### src/rtl/ram_file_address_unit.sv
// ram_file_address_unit: registered RAM file address generator with FSR, INDF detection and common-window folding
module ram_file_address_unit #(
   parameter int OPC_ADDR_W = 7,
   parameter int BANK_W = 2,
   parameter int IBANK_W = 1,
   parameter int FSR_W = 8,
   parameter int COMMON_EN = 1,
   parameter logic [OPC_ADDR_W-1:0] COMMON_BASE = 7'h70
) (
   input  logic                         clk,
   input  logic                         rst,
   input  logic                         addr_req,
   input  logic [OPC_ADDR_W-1:0]        opcode_address,
   input  logic [BANK_W-1:0]            status_rp,
   input  logic [IBANK_W-1:0]           status_irp,
   input  logic [1:0]                   fsr_mode,
   input  logic                         fsr_wr_en,
   input  logic [FSR_W-1:0]             fsr_wr_data,
   output logic [FSR_W-1:0]             fsr,
   output logic [BANK_W+OPC_ADDR_W-1:0] ram_file_address,
   output logic                         addr_valid,
   output logic                         indirect,
   output logic                         null_access,
   output logic                         fsr_wrap
);
   localparam int AW = BANK_W + OPC_ADDR_W;
   logic ind, dec, upd, fold, wrap;
   logic [FSR_W-1:0] eff, nxt;
   logic [AW-1:0] raw, addr;
   always_comb begin
      ind = opcode_address == '0;
      dec = fsr_mode == 2'b10;
      eff = fsr_mode == 2'b11 ? fsr + FSR_W'(1) : fsr;
      raw = ind ? {status_irp, eff} : {status_rp, opcode_address};
      fold = COMMON_EN != 0 && raw[OPC_ADDR_W-1:0] >= COMMON_BASE;
      addr = fold ? {{BANK_W{1'b0}}, raw[OPC_ADDR_W-1:0]} : raw;
      upd = addr_req && ind && fsr_mode != 2'b00 && !fsr_wr_en;
      nxt = dec ? fsr - FSR_W'(1) : fsr + FSR_W'(1);
      wrap = upd && (dec ? fsr == '0 : fsr == '1);
   end
   always_ff @(posedge clk) begin
      if (rst) begin
         fsr <= '0;
         ram_file_address <= '0;
         addr_valid <= 1'b0;
         indirect <= 1'b0;
         null_access <= 1'b0;
         fsr_wrap <= 1'b0;
      end else begin
         addr_valid <= addr_req;
         indirect <= addr_req && ind;
         null_access <= addr_req && ind && eff[OPC_ADDR_W-1:0] == '0;
         fsr_wrap <= wrap;
         if (addr_req) ram_file_address <= addr;
         fsr <= fsr_wr_en ? fsr_wr_data : upd ? nxt : fsr;
      end
   end
endmodule
### config.mk
export PLATFORM = asap7
export DESIGN_NAME = ram_file_address_unit
export DESIGN_NICKNAME = d
export VERILOG_FILES = /design/src/rtl/ram_file_address_unit.sv
export SDC_FILE = /design/constraint.sdc
export NUM_CORES = 1
export LEC_CHECK = 0
export ABC_AREA = 1
export BUFFER_PORTS_ARGS = -buffer_cell BUFx3_ASAP7_75t_R
export CAP_MARGIN = 15
export CORE_MARGIN = 1
export CORE_UTILIZATION = 47
export CORNER = BC
export CTS_BUF_LIST = BUFx8_ASAP7_75t_R
export CTS_CLUSTER_DIAMETER = 40
export CTS_CLUSTER_SIZE = 24
export DETAILED_ROUTE_END_ITERATION = 8
export GPL_TIMING_DRIVEN = 0
export PLACE_DENSITY = 0.73
export SYNTH_ARGS = -nofsm -noshare
export SYNTH_HDL_FRONTEND = slang
export SYNTH_SLANG_ARGS = --single-unit
### constraint.sdc
# times in ps, capacitances in fF
create_clock -name clk -period 164 [get_ports clk]
set_input_delay 16.4 -clock clk [delete_from_list [all_inputs] [get_ports clk]]
set_output_delay 16.4 -clock clk [all_outputs]
set_load 1 [all_outputs]
==> impl_metrics.tcl, run 1 <==
set metrics [dict create \
    grt_max_degree 13 \
    die_w_um 9.09 \
    fin_crit_sh_pct 109 \
    dp_slack_ps -25.5 \
    p_per_area_nw_per_um2 17200 \
    routed_via_density 5.85 \
    yosysUniqueCellTypes 28 \
    synth-compound-area-share_pct 30.5 \
    h-tree-depth 1 \
    period_minus_slack_ps 179 \
    synthAdderAreaFrac_pct 0 \
    grt_util_all_layers_pct 7.33 \
    worst-path-buf-inv 1 \
    drv_slew 0 \
    antenna_cells 0 \
    drc 0 \
    finClkSkew_ps 2.81 \
    numCtsBuffers 3 \
    routabilityCongestion 0.490 \
    portBuffers 42 \
    syn_area_um2 23.6 \
    max-cap-violations 0 \
    crit_path_start_kind "flop" \
    ctsLongestPathBuffers 2 \
    setup-tns-final_ps -111 \
    cp_top_family "simple AND/OR/NAND/NOR gates" \
    cts_root_buffer "BUFx8" \
    initial_core_util_pct 49.8 \
    fmax_mhz 5570 \
    detail-route-antenna-nets 0 \
    seq_area_frac_synth_pct 25.9 \
    hold_violations 0 \
    synthTopCellsByArea "DFFHQNx1, AOI21x1, AO21x1" \
    final_area_um2 31.2 \
    drtIter0Drc 21 \
    yosys.area_share.simple_pct 31.4 \
    grt_overflow 0 \
    clock_latency_ps 36 \
    rsz0062_at_grt "yes" \
    firstDrtPassIters 2 \
    dieArea_um2 82.6 \
    wl_um 454 \
    synthXorXnorAreaFrac_pct 2.72 \
    clk_pin_slew_ps 15 \
    crit_type "reg -> reg" \
    row_count 25 \
    cts_sinks 21 \
    syn_nets 224 \
    via_count 1837 \
    end_kind "flop" \
    synth_area_per_cell_um2 0.118 \
    worstPathArrival_ps 204 \
    crit_chain "NOR2x2, NAND2x2, XOR2x2, BUFx3, OAI21x1, OR3x1, AOI21x1" \
    synth.largest_area_cell "DFFHQNx1" \
    failed_checks "setup timing" \
    cpMaxStageDelayCell "DFFHQNx2" \
    finalWorstSetupSlack_ps -15.5 \
    grt_pass1_wl_um 753 \
    hpwl_um 353 \
    path_max_fanout 4 \
    tritoncts "built" \
    area_growth_pct 32.2 \
    drive_gt1_share_pct 45.8 \
    total_power_mw 0.537 \
    dp.cells 292 \
    ys_ff_latch 21 \
    synth_top_area_share_pct 25.9 \
    p_leak_nw 19.8 \
    worst_pin_slew_ps 75.6 \
    min_path_type "in -> reg" \
    slew_headroom_pct 76.4 \
    synth_comb_area_leader "simple AND/OR/NAND/NOR gates" \
    first_global_vias 1717 \
    layout.cells.non_filler 314 \
    postPlaceCellArea_um2 28.8 \
    yosysWarnings 1 \
    ioPinCount 45 \
    routedWlPerCell_um 1.45 \
    max_stage_delay_ps 49 \
    die_y_um 9.09 \
    netlist_instances 200 \
    mostFrequentLayoutCells "BUFx3, INVx1, AOI21x1" \
    vdd_ir_drop_max_mv 4.50 \
    required_ps 188 \
    layout_commonest_cell "BUFx3" \
    outcome "finished, violations left" \
    core_area_um2 47.4 \
    report.final.setup_viol 11 \
    nets 289 \
]
-- Yosys cell counts, drive strengths merged --
cell / n
AND2: 16
AND3: 1
AO21: 16
AO32: 3
AOI21: 19
AOI211: 2
AOI22: 6
BUF: 6
DFFHQN: 21
INV: 35
NAND2: 17
NAND3: 5
NOR2: 18
NOR3: 4
OA21: 6
OA211: 1
OAI21: 11
OR2: 4
OR3: 4
OR4: 1
XOR2: 4
-- metal layers --
metal / wire length [µm] / GRT usage (%) / vias up / share of wire, %
M7: 0 / 0 / - / 0
M6: 0 / 0 / 0 / 0
M5: 18 / 2.22 / 0 / 4.0
M4: 43 / 3.10 / 19 / 9.5
M3: 206 / 14.1 / 86 / 45
M2: 186 / 16.2 / 954 / 41
M1: - / - / 778 / -
-- final cells by class --
cell class	instances	area, µm²
Buffer	6	0.583
Tap cell	50	1.46
Clock buffer	3	0.525
Clock inverter	1	0.0583
Fill cell	273	16.2
Sequential cell	21	6.17
Multi-Input combinational cell	138	15.6
Timing Repair Buffer	60	5.21
Inverter	35	1.66
-- tightest hold or removal path: stages --
cell and delay, ps:
BUFx2 10, BUFx3 12, NOR2x1 11
-- flip-flops by register name (all words and copies together), names as in the netlist --
register	flops
fsr_wrap	1
indirect	1
null_access	1
addr_valid	1
ram_file_address	9
fsr	8
-- worst paths after layout --
kind                             from                   to  slack (ps)  cells after the start
hold / removal                    rst           addr_valid           4                      3
setup reg to reg               fsr[0]               fsr[4]         -15                      7
hold reg to reg   ram_file_address[6]  ram_file_address[6]          43                      1
setup / recovery               fsr[0]               fsr[4]         -15                      7
-- what timing repair did --
action / in CTS / in global routing
setup endpoints to repair: 11 / 16
pin swaps: 17 / 12
resized for setup: 2 / 3
cloned: 0 / 0
hold buffers: 7 / 0
setup buffers: 9 / 2
endpoints found under the hold margin: 7 / 0
-- report_power, final --
group	internal [mW]	switching (mW)
clock	0.0851	0.0677
sequential	0.204	0.00722
combinational	0.0852	0.0872
total	0.375	0.162
-- stage by stage --
stage	hold slack, ps	utilization [%]
after global routing	5.11	65.9
final	4.17	65.9
after CTS	4.52	65.3
after global placement	30.1	60.8
after detailed placement	29.9	60.8
after floorplan	16.3	-
-- cell families (layout without fill, tap and decap cells) --
logic type / Yosys count / after routing
compound gates: 64 / 64
xor+xnor: 4 / 4
buf+inv: 41 / 105
flops: 21 / 21
simple gates: 70 / 70
Power figures use the tool's default switching activity.
==> run 2: changes to the inputs <==
==> constraint.sdc (replaced) <==
# times in ps, capacitances in fF
create_clock -name clk -period 164 [get_ports clk]
set_input_delay 24.6 -clock clk [delete_from_list [all_inputs] [get_ports clk]]
set_output_delay 24.6 -clock clk [all_outputs]
set_load 1 [all_outputs]
==> impl_metrics.tcl, run 2 (synthesis results as in run 1) <==
set metrics [dict create \
    via_count 1802 \
    worst-path-buf-inv 1 \
    hold_violations 0 \
    die_y_um 9.09 \
    setup-tns-final_ps -108 \
    numCtsBuffers 3 \
    cpMaxStageDelayCell "DFFHQNx2" \
    wl_um 450 \
    drc 0 \
    layout_commonest_cell "BUFx3" \
    mostFrequentLayoutCells "BUFx3, INVx1, AOI21x1" \
    m2Wirelength_um 183 \
    crit_path_start_kind "flop" \
    firstDrtPassIters 2 \
    dp_slack_ps -25.5 \
    holdWs_ps 0.0421 \
    grt_pass1_wl_um 743 \
    p_leak_nw 19.5 \
    dr_wl_m3_um 203 \
    layout.cells.non_filler 307 \
    core_area_um2 47.4 \
    dp.cells 292 \
    final_util_pct 64.8 \
    portBuffers 42 \
    reg.largest.list "ram_file_address: 9 flops, fsr: 8 flops" \
    max_stage_delay_ps 49 \
    regMostFlops "ram_file_address" \
    hpwl_um 353 \
    grt_overflow 0 \
    fmax_mhz 5580 \
    fin_crit_sh_pct 109 \
    max-cap-violations 0 \
    slew_headroom_pct 76.3 \
    ctsLongestPathBuffers 2 \
    largest_reg_flops 9 \
    crit_chain "NOR2x2, NAND2x2, XOR2x2, BUFx3, OAI21x1, OR3x1, AOI21x1" \
    grt_util_all_layers_pct 7.25 \
    report.final.setup_viol 11 \
    vdd_ir_drop_max_mv 4.48 \
    worstPathArrival_ps 203 \
    antenna_cells 0 \
    cp_top_family "simple AND/OR/NAND/NOR gates" \
    routabilityCongestion 0.490 \
    cts_root_buffer "BUFx8" \
    end_kind "flop" \
    postPlaceCellArea_um2 28.8 \
    period_minus_slack_ps 179 \
    outcome "finished, violations left" \
    initial_core_util_pct 49.8 \
    drtIter0Drc 23 \
    total_power_mw 0.532 \
    clock_latency_ps 36 \
    drv_slew 0 \
    failed_checks "setup timing" \
    ioPinCount 45 \
    min_path_type "in -> reg" \
    dieArea_um2 82.6 \
    finalWorstSetupSlack_ps -15.4 \
    routedWlPerCell_um 1.47 \
    grt_max_degree 13 \
    clk_pin_slew_ps 15 \
    worst_pin_slew_ps 75.9 \
    finClkSkew_ps 2.80 \
    area_growth_pct 30.1 \
    tritoncts "built" \
    cts_sinks 21 \
    routed_via_density 5.87 \
    rsz0062_at_grt "yes" \
    p_per_area_nw_per_um2 17300 \
    m4_length_um 45 \
    drive_gt1_share_pct 44.4 \
    crit_type "reg -> reg" \
    die_w_um 9.09 \
    path_max_fanout 4 \
    row_count 25 \
    required_ps 188 \
    h-tree-depth 1 \
    nets 282 \
    detail-route-antenna-nets 0 \
    final_area_um2 30.7 \
    first_global_vias 1688 \
]
==> run 2: cell types whose count changed in the layout (fill, tap and decap cells not counted) <==
cell | before | now
BUFx2 | 11 | 4
==> run 2: cell type report <==
class                   instances  area [µm²]
clock buffers                   3       0.525
inverters                      35        1.66
multi-input cells             138        15.6
well taps                      50        1.46
fillers                       275        16.7
repair buffers                 53        4.69
clock inverters                 1      0.0583
plain buffers                   6       0.583
flip-flops and latches         21        6.17
==> run 2: worst paths after layout <==
check / from / end / slack, ps / depth (start not counted)
worst max-delay path: fsr[0] / fsr[4] / -15 / 7
worst min-delay path: rst / addr_valid / 0.04 / 2
worst max register to register: fsr[0] / fsr[4] / -15 / 7
worst min register to register: ram_file_address[6] / ram_file_address[6] / 43 / 1
==> run 2: power breakdown <==
| group | switching (mW) | total [mW] | leakage [nW] | internal (mW) |
|---|---|---|---|---|
| Sequential | 0.00721 | 0.211 | 3.52 | 0.204 |
| Clock | 0.0672 | 0.152 | 0.489 | 0.0851 |
| Combinational | 0.0862 | 0.169 | 15.5 | 0.0824 |
| Total | 0.161 | 0.532 | 19.5 | 0.372 |
==> run 2: layer usage <==
metal	up-vias	share of wire [%]	track usage, %
M7	-	0	0
M6	0	0	0
M5	0	4.0	2.22
M4	19	10	3.10
M3	98	45	13.8
M2	921	41	16.1
M1	764	-	-
==> run 2: what timing repair did <==
action / in CTS / in global routing
hold buffers: 0 / 0
pin swaps: 17 / 12
gates resized for setup: 2 / 3
endpoints found under the setup margin: 11 / 17
setup buffers: 9 / 2
==> run 3: changes to the inputs <==
Settings changed: ABC_AREA 1 to default, PLACE_DENSITY 0.73 to 0.7.
Clock period 164 ps to 190 ps, I/O delays scaled along.
==> impl_metrics.tcl, run 3 <==
set metrics [dict create \
    outcome "complete, no violations" \
    drc 0 \
    cts_sinks 21 \
    synth_commonest_cells "INVx1, DFFHQNx1, OR3x1" \
    synthTopCellsByArea "DFFHQNx1, INVx1, XNOR2x2" \
    min_path_type "in -> reg" \
    cp-endpoint "ram_file_address[8]" \
    clock_latency_ps 34 \
    finalWorstSetupSlack_ps 2.89 \
    p_leak_nw 19.9 \
    worstPathArrival_ps 219 \
    routabilityCongestion 0.512 \
    initial_core_util_pct 49.8 \
    hold_violations 0 \
    r2r-end "ram_file_address[8]" \
    dr_wl_m3_um 217 \
    core_area_um2 47.4 \
    hpwl_um 371 \
    r2r_setup_slack_ps 3 \
    crit_type "reg -> reg" \
    ioPinCount 45 \
    end_kind "flop" \
    holdWs_ps 12.0 \
    synth_top_area_share_pct 25.9 \
    max_stage_delay_ps 38 \
    seq_area_um2 6.12 \
    rsz0062_at_grt "yes" \
    reg.largest.list "ram_file_address: 9 flops, fsr: 8 flops" \
    required_ps 222 \
    report.final.setup_viol 0 \
    detail-route-antenna-nets 0 \
    slew_headroom_pct 82.5 \
    final_area_um2 30.3 \
    tritoncts "built" \
    cp.depth 7 \
    crit_chain "BUFx6f, OR4x1, BUFx6f, OA31x2, OR3x1, AO32x1, OA31x2" \
    seq_area_frac_synth_pct 25.9 \
    yosysUniqueCellTypes 33 \
    async_flop_share_pct 0 \
    yosysWarnings 1 \
    antenna_cells 0 \
    nets 276 \
    firstDrtPassIters 2 \
    dp_slack_ps -7.64 \
    worst-path-buf-inv 2 \
    m2Wirelength_um 194 \
    synth_ff_type "DFFHQNx1" \
    routedWlPerCell_um 1.59 \
    netlist_instances 195 \
    cp-startpoint "fsr[0]" \
    vdd_ir_drop_max_mv 3.41 \
    via_count 1896 \
    grt_pass1_wl_um 771 \
    drv_slew 0 \
    fin_crit_sh_pct 98.5 \
    ctsLongestPathBuffers 2 \
    postPlaceCellArea_um2 28.9 \
    numCtsBuffers 3 \
    holdBufCountCts 0 \
    drive_gt1_share_pct 45.8 \
    synth.largest_area_cell "DFFHQNx1" \
    clk_pin_slew_ps 13 \
    synth_most_common_cell "INVx1" \
    cpMaxStageDelayCell "DFFHQNx1" \
    wl_um 480 \
    cts_root_buffer "BUFx8" \
    finClkSkew_ps 0.769 \
    routed_via_density 6.30 \
    area_growth_pct 28.5 \
    fmax_mhz 5340 \
    mostFrequentLayoutCells "BUFx3, INVx1, DFFHQNx1" \
    syn_area_um2 23.6 \
    grt_overflow 0 \
    final_util_pct 64.0 \
    fill_cells 280 \
    min_from "opcode_address[5]" \
    synth_area_per_cell_um2 0.121 \
    dieArea_um2 82.6 \
    rr_worst_depth 7 \
    max-cap-violations 0 \
    die_y_um 9.09 \
    h-tree-depth 1 \
    drtIter0Drc 33 \
    period_minus_slack_ps 187 \
    path_max_fanout 8 \
    largest_reg_flops 9 \
    cp_top_family "compound AO/OA/AOI/OAI gates" \
    row_count 25 \
    multi_input_area_um2 14.7 \
    die_w_um 9.09 \
    syn_nets 219 \
    grt_max_degree 12 \
    regMostFlops "ram_file_address" \
    m4_length_um 48 \
    worst_pin_slew_ps 56.0 \
    crit_path_start_kind "flop" \
    portBuffers 42 \
    grt_util_all_layers_pct 7.42 \
    first_global_vias 1769 \
    p_per_area_nw_per_um2 14600 \
    r2r_start "fsr[0]" \
    layout_commonest_cell "BUFx3" \
    ys_ff_latch 21 \
]
==> run 3: cell types whose count changed in the layout (fill, tap and decap cells not counted), sizes merged, moves of 5 or more <==
cell / previous run / this run
AOI21: 19 / 5
AND2: 16 / 4
AND3: 1 / 11
OR3: 4 / 14
NAND2: 17 / 8
XNOR2: 0 / 8
BUF: 62 / 69
NOR2: 18 / 11
AOI22: 6 / 0
OA211: 1 / 7
AO21: 16 / 11
==> run 3: how the worst min path moves through the flow <==
stage / endpoint / depth (start not counted)
after floorplan: ram_file_address[5] / 2
after global placement: ram_file_address[5] / 1
after detailed placement: ram_file_address[5] / 1
after CTS: ram_file_address[5] / 3
after global routing: ram_file_address[5] / 3
final: ram_file_address[5] / 3
==> run 3: worst register-to-register path, delay by kind of cell (launching register included) <==
kind	cells	stage delay (ps)
DFF	1	38
and+or+nand+nor	2	48
buffers and inverters	2	34
AOI/OAI and AO/OA	3	65
==> run 3: per-layer routing <==
metal | global-route usage (%) | part of all wire, % | up-vias
M2 | 16.3 | 40 | 1007
M3 | 14.7 | 45 | 92
M1 | - | - | 777
M7 | 0 | 0 | -
M4 | 2.59 | 10 | 20
M6 | 0 | 0 | 0
M5 | 2.49 | 3.8 | 0
==> run 3: cell type report <==
class | count | share of cell area (%)
buffer | 13 | 5.00
clock buffer | 3 | 1.73
clock inverter | 1 | 0.144
inverter | 31 | 4.47
multi-input combinational | 129 | 48.4
sequential | 21 | 20.2
tap | 50 | 4.81
timing repair buffer | 53 | 15.3
==> run 3: through the flow <==
step / instances / setup TNS (ps) / power (mW)
final: 301 / 0 / 0.442
after CTS: 299 / 0 / 0.444
after global routing: 301 / -8.10 / 0.454
after floorplan: 195 / -0.0895 / 0.275
after global placement: 287 / -12.9 / 0.311
after detailed placement: 287 / -14.3 / 0.311
==> run 3: kinds of logic after synthesis <==
group                     Yosys count  share of synthesized area (%)
DFF                                21                           25.9
xor gates and xnor gates            8                           5.44
AOI/OAI and AO/OA                  55                           28.7
buffers and inverters              45                           12.5
and+or+nand+nor                    66                           27.4
==> run 3: repair_timing <==
action / CTS / global route
pin swaps: 1 / 3
setup endpoints to repair: 3 / 4
setup buffers: 8 / 3
gates resized for setup: 2 / 2
==> run 3: report_power, final <==
part           leakage [nW]  switching [mW]  internal (mW)
combinational          16.0          0.0576         0.0720
sequential             3.39         0.00664          0.176
clock                 0.473          0.0567         0.0731
